**config.mk**
```make
export PLATFORM = asap7
export DESIGN_NAME = serial_subtractor_ctrl
export DESIGN_NICKNAME = d
export VERILOG_FILES = /design/src/rtl/serial_subtractor_ctrl.sv
export SDC_FILE = /design/constraint.sdc
export NUM_CORES = 1
export LEC_CHECK = 0
export ABC_AREA = 1
export BUFFER_PORTS_ARGS = -buffer_cell BUFx2_ASAP7_75t_R
export CAP_MARGIN = 0
export CORE_ASPECT_RATIO = 0.6
export CORE_UTILIZATION = 44
export CORNER = BC
export DETAILED_ROUTE_END_ITERATION = 12
export PLACE_DENSITY = 0.67
export RECOVER_POWER = 100
export SLEW_MARGIN = 20
export SYNTH_ARGS = -nofsm -noshare
export SYNTH_HDL_FRONTEND = slang
export SYNTH_SLANG_ARGS = --single-unit
```
**constraint.sdc**
```tcl
# times in ps, capacitances in fF
create_clock -name clk -period 680 [get_ports clk]
set_clock_uncertainty 20 [all_clocks]
set_input_delay 68 -clock clk [delete_from_list [all_inputs] [get_ports clk]]
set_output_delay 68 -clock clk [all_outputs]
set_load 10 [all_outputs]
```
**src/rtl/serial_subtractor_ctrl.sv**
```systemverilog
// Bit-serial unsigned subtractor: one 1-bit borrow cell reused LSB-first over WIDTH cycles,
// with a start/busy/done handshake and registered result and final borrow.
module serial_subtractor_ctrl #(
  parameter int unsigned WIDTH = 8
) (
  input  logic             clk,
  input  logic             rst,
  input  logic             start,
  input  logic [WIDTH-1:0] x,
  input  logic [WIDTH-1:0] y,
  output logic             busy,
  output logic             done,
  output logic [WIDTH-1:0] diff,
  output logic             c_out
);

  localparam int unsigned CNT_W = $clog2(WIDTH) + 1;

  typedef enum logic [1:0] {
    IDLE = 2'd0,
    RUN  = 2'd1,
    DONE = 2'd2
  } state_t;

  state_t             state, state_n;
  logic [WIDTH-1:0]   a_q, a_n;
  logic [WIDTH-1:0]   b_q, b_n;
  logic               borrow_q, borrow_n;
  logic [CNT_W-1:0]   count_q, count_n;
  logic [WIDTH-1:0]   diff_n;
  logic               c_out_n;
  logic               busy_n;
  logic               done_n;

  logic               a_bit, b_bit;
  logic               cell_d, cell_bout;

  // Operand bit selection for the current count (decoded to keep index widths exact)
  always_comb begin
    a_bit = 1'b0;
    b_bit = 1'b0;
    for (int unsigned i = 0; i < WIDTH; i++) begin
      if (count_q == CNT_W'(i)) begin
        a_bit = a_q[i];
        b_bit = b_q[i];
      end
    end
  end

  // The single shared 1-bit subtractor cell
  assign cell_d    = a_bit ^ b_bit ^ borrow_q;
  assign cell_bout = (~a_bit & b_bit) | (~(a_bit ^ b_bit) & borrow_q);

  // Next-state and next-output logic
  always_comb begin
    state_n  = state;
    a_n      = a_q;
    b_n      = b_q;
    borrow_n = borrow_q;
    count_n  = count_q;
    diff_n   = diff;
    c_out_n  = c_out;
    busy_n   = 1'b0;
    done_n   = 1'b0;

    case (state)
      IDLE: begin
        if (start) begin
          a_n      = x;
          b_n      = y;
          borrow_n = 1'b0;
          count_n  = '0;
          state_n  = RUN;
          busy_n   = 1'b1;
        end
      end
      RUN: begin
        for (int unsigned i = 0; i < WIDTH; i++) begin
          if (count_q == CNT_W'(i)) begin
            diff_n[i] = cell_d;
          end
        end
        borrow_n = cell_bout;
        count_n  = count_q + CNT_W'(1);
        if (count_q == CNT_W'(WIDTH - 1)) begin
          c_out_n = cell_bout;
          state_n = DONE;
          done_n  = 1'b1;
        end else begin
          busy_n  = 1'b1;
        end
      end
      DONE: begin
        state_n = IDLE;
      end
      default: begin
        state_n = IDLE;
      end
    endcase
  end

  // State and datapath registers
  always_ff @(posedge clk) begin
    if (rst) begin
      state    <= IDLE;
      a_q      <= '0;
      b_q      <= '0;
      borrow_q <= 1'b0;
      count_q  <= '0;
      diff     <= '0;
      c_out    <= 1'b0;
      busy     <= 1'b0;
      done     <= 1'b0;
    end else begin
      state    <= state_n;
      a_q      <= a_n;
      b_q      <= b_n;
      borrow_q <= borrow_n;
      count_q  <= count_n;
      diff     <= diff_n;
      c_out    <= c_out_n;
      busy     <= busy_n;
      done     <= done_n;
    end
  end

endmodule

```
# --- Word level (Yosys, flattened, before mapping) ---
# Cells that the tools add are included.
classes:
  n_bitwise: 8
  addsub: 1
  muxes: 27
  eq_ne: 10
  n_reduce_logical: 15
ops:
  columns: ["operator", "n"]
  rows:
  - ["AND reduction 2 bit", 11]
  - ["2-to-1 mux 1 bit", 20]
  - ["== test 4 x 3 -> 1 bit, second input constant", 4]
  - ["== test 4 x 2 -> 1 bit, second input constant", 2]
  - ["case mux 4 bit (2 select lines)", 1]
  - ["adder 4 x 1 -> 4 bit, second input constant", 1]
  - ["== test 4 x 1 -> 1 bit, second input constant", 1]
  - ["logical NOT 4 bit", 1]
  - ["2-to-1 mux 2 bit", 2]
  - ["2-to-1 mux 4 bit", 1]
  - ["inequality test 2 bit, second input constant", 2]
  - ["case mux 1 bit (2 select lines)", 2]
  - ["case mux 2 bit (2 select lines)", 1]
  - ["NOT 1 bit", 3]
  - ["bitwise AND 1 bit", 2]
  - ["== test 2 x 1 -> 1 bit, second input constant", 1]
  - ["logical NOT 2 bit", 1]
  - ["nonzero test 2 bit", 1]
  - ["OR reduction 2 bit", 1]
  - ["XOR 1 bit", 2]
  - ["OR 1 bit", 1]
totals:
  ff_bits: 34
  out_inout_bits: 11
  wordCells: 77

# --- Logic depth before layout (Yosys ltp) ---
# Gate-level depths: netlist of run 1.
depth:
  ltp_word: 14
  ltp_mapped: 12

# --- Least setup slack after synthesis of run 1 ---
# Ideal clock, no wire load.
synth_timing:
  path_type: "register -> register"
  start: "reg count_q[3]"
  end: "reg diff[0]"
  required_time_ps: 646.1
  path_stages_with_launch: 11
  t_arrival_ps: 269.3
  n_path_buf: 0
  setup_ps: 13.9
  path_slack_ps: 376.8
  path_cell_list: "DFFHQNx1 INVx3 NOR2x2 NAND2x1 NOR2x1 NOR2x1 NAND2x1 NOR2x2 FAx1 OR4x1 AOI21x1"
synth_between:
  elab_chain_len: 11
  word_cells_on_any_way: 27
synth_rtl:
  columns: ["element", "line", "text"]
  rows:
  - ["from (decl)", "29", "logic [CNT_W-1:0] count_q, count_n;"]
  - ["from (signal assigned)", "119", "count_q <= count_n;"]
  - ["logical NOT 4 bit", "43, 79", null]
  - ["2-to-1 mux 1 bit (8 in a row)", "43", "if (count_q == CNT_W'(i)) begin"]
  - ["XOR 1 bit (2 in a row)", "51", "assign cell_d = a_bit ^ b_bit ^ borrow_q;"]
  - ["to (signal assigned)", "120", "diff <= diff_n;"]
  - ["to (decl)", "13", "output logic [WIDTH-1:0] diff,"]
# Several ways; a longest one is shown, not always the timed one.
# A chain may end at the register's enable or synchronous reset.

# --- Worst setup path in the final report of run 1 ---
layout_timing:
  start: "reg count_q[0]"
  end: "reg diff[0]"
# Same word-level chain as after synthesis.

==> results of run 1 <==
[routing by layer]
| metal | track usage [%] | up-vias | routed length [um] | part of all wire [%] |
|---|---|---|---|---|
| M1 | - | 711 | - | - |
| M6 | 0 | 0 | 0 | 0 |
| M2 | 16.6 | 896 | 221 | 49 |
| M5 | 1.29 | 0 | 11 | 2.4 |
| M3 | 8.95 | 72 | 175 | 39 |
| M7 | 0 | - | 0 | 0 |
| M4 | 3.08 | 15 | 43 | 9.5 |
[flip-flops by register name, indices dropped and copies added (netlist names)]
name / flops
count_q: 4
diff: 8
borrow_q: 1
c_out: 1
state: 2
busy: 1
b_q: 8
a_q: 8
done: 1
[through the flow]
stage | utilization, % | worst slack (ps) | instance area, um^2 | power (uW) | std cells
finish | 50.2 | 313 | 30.0 | 182 | 273
CTS | 50.8 | 327 | 30.3 | 183 | 273
floorplan | - | 377 | 26.8 | 112 | 200
detailed placement | 48.9 | 335 | 29.1 | 115 | 265
global route | 50.2 | 297 | 30.0 | 187 | 273
global placement | 48.9 | 339 | 29.1 | 115 | 265
[worst max-delay path, delay by kind of cell (launching register included)]
kind	cells	cell delay, ps
and+or+nand+nor	4	118
adders and majority gates	1	92
DFF	1	76
AOI/OAI and AO/OA	3	31
buffers and inverters	1	12
[cells in the final DEF (no fill, tap or decap), types with 7 or more instances in the layout]
| master | count |
|---|---|
| OA21x2 | 22 |
| INVx1 | 22 |
| NAND2x1 | 17 |
| AO21x1 | 8 |
| OAI21x1 | 7 |
| AOI21x1 | 21 |
| OR4x1 | 7 |
| DFFHQNx1 | 34 |
| NOR2x1 | 17 |
| BUFx2 | 34 |
[cell families (layout without fill, tap and decap cells)]
kind of cell	Yosys count	in the layout	share of synthesized area [%]
AO/OA/AOI/OAI	65	65	27.0
AND/OR/NAND/NOR	64	64	25.6
buffers and inverters	36	65	9.62
flip-flops	34	34	37.0
adder cells (fa/ha/maj)	1	1	0.761
[power breakdown]
part | internal [uW] | switching, uW
logic | 11.7 | 16.3
registers | 79.6 | 4.10
clock network | 42.9 | 27.6
total | 134 | 47.9
[worst paths after layout]
kind,from,to,slack (ps),cells past startpoint
setup reg to reg,count_q[0]$_SDFFE_PP0P_,diff[0]$_SDFFE_PP0P_,313,9
setup / recovery,count_q[0]$_SDFFE_PP0P_,diff[0]$_SDFFE_PP0P_,313,9
hold reg to reg,diff[2]$_SDFFE_PP0P_,diff[2]$_SDFFE_PP0P_,25,3
hold / removal,x[2],a_q[2]$_SDFFE_PP0P_,21,2
[cell type report]
type | count | area (um^2)
clock buffer | 8 | 1.15
tap | 44 | 1.28
sequential | 34 | 9.91
fill | 323 | 29.7
multi-input combinational | 130 | 14.0
timing repair buffer | 29 | 2.11
inverter | 28 | 1.49
==> run summary, run 1 <==
highest-delay cell along the critical path = FAx1
# Max-Cap Violations = 0
total wire length = 451 um
IO Pins = 30
row count = 22
Worst Tran Pin Value = 165 ps
CP arrival = 372 ps
crit path launch type = flop
CTS H-tree lvls = 2
share of the synthesized area in the top cell type = 37.0%
synth top area cells = DFFHQNx1, AOI21x1, OA21x2, NAND2x1, NOR2x1
# Post-CTS Setup Buffers = 0
Cell variety after synth = 30
DRC viols = 0
synthesized area per cell = 0.134 um^2
Commonest cells post-synth = DFFHQNx1, OA21x2, AOI21x1, INVx1, NAND2x1
CTS resizes = 0
Post-Synthesis Cells = 200
Die W = 12.1 um
fin crit share = 53.9%
hold buffer count at CTS = 0
fin crit period = 367 ps
Async S/R FF share, synth = 0%
CTS buffer count = 5
global route overflow = 0
Max Slew Vio Count = 0
hold_ws = 21.0 ps
CTS tree = built
Max stage delay on crit path = 92 ps
DP HPWL = 357 um
clock root buffer = BUFx2
Antenna diodes = 0
most frequent cell after synthesis = DFFHQNx1
vias = 1,694
Final nets = 248
most frequent CP cell = AOI21x1
vias in the first global route = 1,559
Rel. slew slack = 48.3%
kind of critical path = reg -> reg
Worst Setup End Kind = flop
final count of hold timing violations = 0
clock latency on the worst-skew pair = 39 ps
Synth Net Count = 220
DIE AREA = 97.2 um^2
crit-path max FO = 8
Die Ht = 8.05 um
Min-Delay Path Class = in -> reg
run status = complete, no violations
Clk pin slew, worst setup/hold paths = 26 ps
crit-path cells = NOR2x1, NAND2x2, INVx1, AOI21x1, OAI21x1, NAND2x1, FAx1, OR4x1, AOI21x1
first-pass GRT wire length = 761 um
ys flop type = DFFHQNx1
WP data required = 686 ps
GP Congestion = 0.578
IO Port Bufs = 29
Iter 0 DRT Violations = 42
largest net degree at the start of global routing = 28
Yosys warning total = 1
Peak Freq = 2730 MHz
setup tns final = 0 ps
core area = 59.7 um^2
synthesis-to-finish area growth = 11.8%
fraction of layout cells with a size suffix above 1 = 35.4%
pwr/cell area = 6070 nW/um^2
sequential fraction of the synthesis area = 37.0%
First-pass DRT Iterations = 3
clock tree buffer depth = 2
all-layer global routing usage = 6.04%
VDD IR-drop max = 2.99 mV
Vias/cell = 6.21
initial core utilization = 44.9%
post-DR wirelength/cell = 1.65 um
Setup violations, final = 0
Synth Cell Area = 26.8 um^2
Sink Count = 34
#FFs+latches synth = 34
Lkg Pwr = 0.0179 uW
Yosys top cell by area = DFFHQNx1
RSZ-0062 raised after global routing = no
Post-DRT Antenna Nets = 0
Note: power is estimated with default switching activity, not from simulation.
==> run 2: changes to the inputs <==
PLACE_DENSITY = 0.69   (was 0.67)
clock period = 305 ps   (was 680 ps; I/O delays follow)
==> run summary, run 2 (synthesis results as in run 1) <==
run status = complete, no violations (unchanged)
Clk pin slew, worst setup/hold paths = 23 ps (was 26 ps)
M3 WL = 202 um (was 175 um)
highest-delay cell along the critical path = DFFHQNx1 (was FAx1)
leading cell type in the layout, fill and taps excluded = BUFx2
crit-path max FO = 8 (unchanged)
Lkg Pwr = 0.0209 uW (was 0.0179 uW)
First-pass DRT Iterations = 2 (was 3)
Max Slew Vio Count = 0 (unchanged)
Worst Tran Pin Value = 162 ps (was 165 ps)
GP Congestion = 0.519 (was 0.578)
DIE AREA = 97.2 um^2 (unchanged)
clock latency on the worst-skew pair = 38 ps (was 39 ps)
reg2reg end = diff[6]$_SDFFE_PP0P_ (was diff[0]$_SDFFE_PP0P_)
CTS tree = built (unchanged)
Vias/cell = 5.88 (was 6.21)
RSZ-0062 raised after global routing = no (unchanged)
reg2reg setup slack = 26 ps (was 313 ps)
all-layer global routing usage = 6.46% (was 6.04%)
Iter 0 DRT Violations = 26 (was 42)
pwr/cell area = 10,500 nW/um^2 (was 6070 nW/um^2)
Setup violations, final = 0 (unchanged)
largest net degree at the start of global routing = 28 (unchanged)
IO Pins = 30 (unchanged)
synthesis-to-finish area growth = 24.5% (was 11.8%)
clock root buffer = BUFx2 (unchanged)
Worst Setup End Kind = flop (unchanged)
Rel. slew slack = 49.2% (was 48.3%)
Worst Hold End = state[0]$_SDFFE_PP0P_ (was a_q[2]$_SDFFE_PP0P_)
crit-path cells = INVx3, NOR2x1, NAND2x1, NOR2x1, NOR2x1, NAND2x1, NOR2x2, FAx1, BUFx2, OR4x1, AOI21x1 (was NOR2x1, NAND2x2, INVx1, AOI21x1, OAI21x1, NAND2x1, FAx1, OR4x1, AOI21x1)
DP HPWL = 369 um (was 357 um)
Max stage delay on crit path = 54 ps (was 92 ps)
fin crit share = 91.4% (was 53.9%)
CTS resizes = 0 (unchanged)
Die W = 12.1 um (unchanged)
Peak Freq = 3590 MHz (was 2730 MHz)
# Max-Cap Violations = 0 (unchanged)
Sink Count = 34 (unchanged)
CP arrival = 286 ps (was 372 ps)
first-pass GRT wire length = 813 um (was 761 um)
WP data required = 312 ps (was 686 ps)
FF-to-FF path depth = 11 (was 9)
kind of critical path = reg -> reg (unchanged)
initial core utilization = 44.9% (unchanged)
Post-DRT Antenna Nets = 0 (unchanged)
vias in the first global route = 1,867 (was 1,559)
wire length on M2 = 229 um (was 221 um)
most frequent cells in the layout = BUFx2, DFFHQNx1, INVx1 (was DFFHQNx1, BUFx2, INVx1, OA21x2, AOI21x1)
Final Power = 351 uW (was 182 uW)
IO Port Bufs = 29 (unchanged)
fraction of layout cells with a size suffix above 1 = 46.0% (was 35.4%)
VDD IR-drop max = 5.08 mV (was 2.99 mV)
top layer in use = M5 (unchanged)
clock tree buffer depth = 2 (unchanged)
hold path depth = 3 (was 2)
setup tns final = 0 ps (unchanged)
CTS buffer count = 5 (unchanged)
global route overflow = 0 (unchanged)
Min-Delay Path Class = in -> reg (unchanged)
biggest regs = a_q (8), b_q (8), diff (8) (unchanged)
Antenna diodes = 0 (unchanged)
Die Ht = 8.05 um (unchanged)
worst r2r src = count_q[3]$_SDFFE_PP0P_ (was count_q[0]$_SDFFE_PP0P_)
final count of hold timing violations = 0 (unchanged)
Final nets = 298 (was 248)
row count = 22 (unchanged)
vias = 1,892 (was 1,694)
CTS H-tree lvls = 2 (unchanged)
worst hold start = start (was x[2])
total wire length = 478 um (was 451 um)
M4 routed WL = 33 um (was 43 um)
crit path launch type = flop (unchanged)
post-DR wirelength/cell = 1.48 um (was 1.65 um)
most frequent CP cell = NOR2x1 (was AOI21x1)
core area = 59.7 um^2 (unchanged)
DRC viols = 0 (unchanged)
fin crit period = 279 ps (was 367 ps)
[run 2: cell count changes in the layout (fill, tap and decap cells not counted), sizes merged]
cell,delta
INV,+1
BUF,+48
[run 2: repair_timing]
action                                  CTS  global route
setup buffers                             1             0
hold endpoints to repair                 16             0
endpoints found under the setup margin    8             0
hold buffers                             32             0
[run 2: where the power goes]
group	internal (uW)	total, uW	switching [uW]
Clock	31.8	89.4	57.6
Sequential	177	184	6.22
Combinational	35.6	78.0	42.3
Total	245	351	106
[run 2: cell type report]
type / count / area, um^2
clock inverters: 1 / 0.0729
inverters: 28 / 1.44
well taps: 44 / 1.28
flip-flops and latches: 34 / 9.91
multi-input cells: 130 / 14.0
fillers: 327 / 26.3
clock buffers: 6 / 0.481
repair buffers: 79 / 6.15
[run 2: worst max-delay path: cells and delay by family (launching register included)]
kind / cells / cell delay [ps]
AO/OA/AOI/OAI: 1 / 10
adder cells (fa/ha/maj): 1 / 27
buffers and inverters: 2 / 37
flip-flops: 1 / 54
AND/OR/NAND/NOR: 7 / 118
[run 2: layer usage]
metal	global-route usage, %	up-vias
M3	11.2	70
M5	1.76	0
M6	0	0
M4	2.84	19
M1	-	810
M7	0	-
M2	15.9	993
[run 2: how the worst max path moves through the flow]
stage,from,to,slack (ps)
global placement,count_q[1]$_SDFFE_PP0P_,diff[0]$_SDFFE_PP0P_,-10
CTS,count_q[3]$_SDFFE_PP0P_,diff[6]$_SDFFE_PP0P_,36
global route,count_q[3]$_SDFFE_PP0P_,diff[6]$_SDFFE_PP0P_,14
floorplan,count_q[3]$_SDFFE_PP0P_,diff[0]$_SDFFE_PP0P_,2
finish,count_q[3]$_SDFFE_PP0P_,diff[6]$_SDFFE_PP0P_,26
detailed placement,count_q[3]$_SDFFE_PP0P_,diff[0]$_SDFFE_PP0P_,-14
[run 2: through the flow]
| step | instance area (um^2) | hold WS (ps) | setup slack [ps] | cells | util (%) |
|---|---|---|---|---|---|
| 2_1_floorplan | 26.8 | 16.1 | 1.76 | 200 | - |
| 3_3_place_gp | 30.8 | 23.7 | -10.3 | 282 | 51.6 |
| 3_5_place_dp | 30.8 | 24.1 | -13.8 | 282 | 51.6 |
| 4_1_cts | 33.8 | 3.95 | 36.4 | 322 | 56.6 |
| 5_1_grt | 33.4 | 4.18 | 13.6 | 322 | 55.9 |
| 6_report | 33.4 | 5.11 | 26.1 | 322 | 55.9 |
==> run 3: changes to the inputs <==
ABC_AREA = default   (was 1)
==> run summary, run 3 <==
post-DR wirelength/cell = 1.61 um (was 1.48 um)
Die Ht = 7.76 um (was 8.05 um)
pwr/cell area = 12,900 nW/um^2 (was 10,500 nW/um^2)
cell family with most CP delay = compound AO/OA/AOI/OAI gates (was simple AND/OR/NAND/NOR gates)
core area = 54.2 um^2 (was 59.7 um^2)
ys flop type = DFFHQNx1 (unchanged)
CTS resizes = 0 (unchanged)
sequential fraction of the synthesis area = 40.8% (was 37.0%)
clock tree buffer depth = 2 (unchanged)
Sink Count = 34 (unchanged)
synthesis-to-finish area growth = 19.1% (was 24.5%)
Final Power = 373 uW (was 351 uW)
Setup violations, final = 0 (unchanged)
fraction of layout cells with a size suffix above 1 = 44.3% (was 46.0%)
final count of hold timing violations = 0 (unchanged)
Min-Delay Path Class = in -> reg (unchanged)
Cell variety after synth = 29 (was 30)
initial core utilization = 44.9% (about the same)
Die W = 11.6 um (was 12.1 um)
crit path launch type = flop (unchanged)
DRC viols = 0 (unchanged)
crit-path cells = BUFx2, NOR2x1, AO21x1, AO221x1, FAx1, INVx1, OR5x1, OA211x2 (was INVx3, NOR2x1, NAND2x1, NOR2x1, NOR2x1, NAND2x1, NOR2x2, FAx1, BUFx2, OR4x1, AOI21x1)
largest net degree at the start of global routing = 30 (was 28)
wire length on M2 = 220 um (was 229 um)
DP HPWL = 332 um (was 369 um)
Lkg Pwr = 0.0179 uW (was 0.0209 uW)
Iter 0 DRT Violations = 39 (was 26)
VDD IR-drop max = 4.47 mV (was 5.08 mV)
# Max-Cap Violations = 0 (unchanged)
CTS tree = built (unchanged)
kind of critical path = reg -> reg (unchanged)
M4 routed WL = 52 um (was 33 um)
Vias/cell = 6.52 (was 5.88)
Async S/R FF share, synth = 0% (unchanged)
first-pass GRT wire length = 746 um (was 813 um)
clock latency on the worst-skew pair = 38 ps (about the same)
Clk pin slew, worst setup/hold paths = 23 ps (about the same)
RSZ-0062 raised after global routing = no (unchanged)
Max stage delay on crit path = 66 ps (was 54 ps)
M3 WL = 158 um (was 202 um)
Synth Net Count = 210 (was 220)
Yosys warning total = 1 (unchanged)
Antenna diodes = 0 (unchanged)
most frequent cell after synthesis = DFFHQNx1 (unchanged)
Rel. slew slack = 61.2% (was 49.2%)
pre-CTS WS = 21.7 ps (was -13.8 ps)
biggest regs = a_q (8), b_q (8), diff (8) (unchanged)
PnR worst setup slack = 24.0 ps (was 26.1 ps)
Commonest cells post-synth = DFFHQNx1, NAND2x1, OA211x2 (was DFFHQNx1, OA21x2, AOI21x1, INVx1, NAND2x1)
Post-Synthesis Cells = 190 (was 200)
row count = 21 (was 22)
leading cell type in the layout, fill and taps excluded = BUFx2 (unchanged)
Worst Setup End Kind = flop (unchanged)
crit-path max FO = 11 (was 8)
fin crit share = 92.1% (was 91.4%)
setup tns final = 0 ps (unchanged)
First-pass DRT Iterations = 2 (unchanged)
Final nets = 256 (was 298)
Worst Tran Pin Value = 124 ps (was 162 ps)
DIE AREA = 90.0 um^2 (was 97.2 um^2)
share of the synthesized area in the top cell type = 40.8% (was 37.0%)
total wire length = 448 um (was 478 um)
synthesized area per cell = 0.128 um^2 (was 0.134 um^2)
CTS H-tree lvls = 2 (unchanged)
WP data required = 323 ps (was 312 ps)
highest-delay cell along the critical path = DFFHQNx1 (unchanged)
#FFs+latches synth = 34 (unchanged)
Crit path buffers/inverters = 2 (unchanged)
Post-DRT Antenna Nets = 0 (unchanged)
vias in the first global route = 1,657 (was 1,867)
Synth Cell Area = 24.3 um^2 (was 26.8 um^2)
clock root buffer = BUFx2 (unchanged)
CTS buffer count = 5 (unchanged)
Peak Freq = 3560 MHz (was 3590 MHz)
run status = complete, no violations (unchanged)
all-layer global routing usage = 6.51% (was 6.46%)
GP Congestion = 0.548 (was 0.519)
IO Port Bufs = 29 (unchanged)
most frequent cells in the layout = BUFx2, DFFHQNx1, NAND2x1 (was BUFx2, DFFHQNx1, INVx1)
synth top area cells = DFFHQNx1, OA211x2, NAND2x1, INVx1, AND3x1 (was DFFHQNx1, AOI21x1, OA21x2, NAND2x1, NOR2x1)
Max Slew Vio Count = 0 (unchanged)
CP arrival = 299 ps (was 286 ps)
IO Pins = 30 (unchanged)
Yosys top cell by area = DFFHQNx1 (unchanged)
fin crit period = 281 ps (was 279 ps)
vias = 1,820 (was 1,892)
global route overflow = 0 (unchanged)
[run 3: cell types whose count changed in the layout (fill, tap and decap cells not counted), moves of 6 or more]
| cell | delta |
|---|---|
| AOI21x1 | -18 |
| BUFx2 | -12 |
| BUFx3 | -9 |
| NAND2x1 | +11 |
| NOR2x1 | -11 |
| OA211x2 | +26 |
| OA21x2 | -20 |
| OAI21x1 | -6 |
| OR2x2 | +6 |
| OR4x1 | -6 |
[run 3: cell type report]
type,count,area (um^2)
fill,312,25.2
multi-input combinational,116,12.0
sequential,34,9.91
timing repair buffer,54,3.98
tap,42,1.22
inverter,25,1.11
clock buffer,8,0.787
[run 3: timing repair]
| item | CTS | global route |
|---|---|---|
| hold endpoints to repair | 18 | 2 |
| hold buffers | 15 | 2 |
| setup buffers | 0 | 0 |
[run 3: kinds of logic (layout without fill, tap and decap cells)]
| group | Yosys count | in the layout | share of synthesized area [%] |
|---|---|---|---|
| simple gates | 69 | 69 | 26.1 |
| buf+inv | 40 | 87 | 10.1 |
| fa+ha+maj | 1 | 1 | 0.839 |
| flops | 34 | 34 | 40.8 |
| compound gates | 45 | 45 | 21.6 |
| xor+xnor | 1 | 1 | 0.659 |
[run 3: worst reg2reg max path, stage by stage (launching register included)]
cell	delay, ps
DFFHQNx1	66
BUFx2	30
NOR2x1	11
AO21x1	16
AO221x1	26
FAx1	36
INVx1	19
OR5x1	29
OA211x2	26
[run 3: per-stage QoR]
stage	cell area, um^2	cells	hold WS (ps)	util, %
2_1_floorplan	24.4	190	19.1	-
3_5_place_dp	27.1	254	22.3	50.0
5_1_grt	29.0	279	0.198	53.5
6_report	29.0	279	1.83	53.5
4_1_cts	29.0	277	1.39	53.4
3_3_place_gp	27.1	254	20.8	50.0
[run 3: path summary, 6_finish.rpt]
check	start	endpoint	slack, ps	cells past startpoint
hold / removal	x[5]	a_q[5]$_SDFFE_PP0P_	2	3
hold reg to reg	diff[6]$_SDFFE_PP0P_	diff[6]$_SDFFE_PP0P_	22	1
setup / recovery	count_q[0]$_SDFFE_PP0P_	diff[2]$_SDFFE_PP0P_	24	8
setup reg to reg	count_q[0]$_SDFFE_PP0P_	diff[2]$_SDFFE_PP0P_	24	8
[run 3: metal layers]
layer / vias up / share of wire, % / GRT usage [%]
M7: - / 0 / 0
M6: 0 / 0 / 0
M5: 0 / 3.6 / 2.27
M4: 21 / 12 / 3.22
M3: 103 / 35 / 9.41
M2: 957 / 49 / 17.4
M1: 739 / - / -
[run 3: power by group]
| group | total (uW) | internal (uW) | switching, uW | leakage (uW) |
|---|---|---|---|---|
| Sequential | 186 | 178 | 8.22 | 0.00552 |
| Combinational | 74.3 | 37.1 | 37.1 | 0.0118 |
| Clock | 112 | 56.1 | 56.3 | 0.000576 |
| Total | 373 | 271 | 102 | 0.0179 |
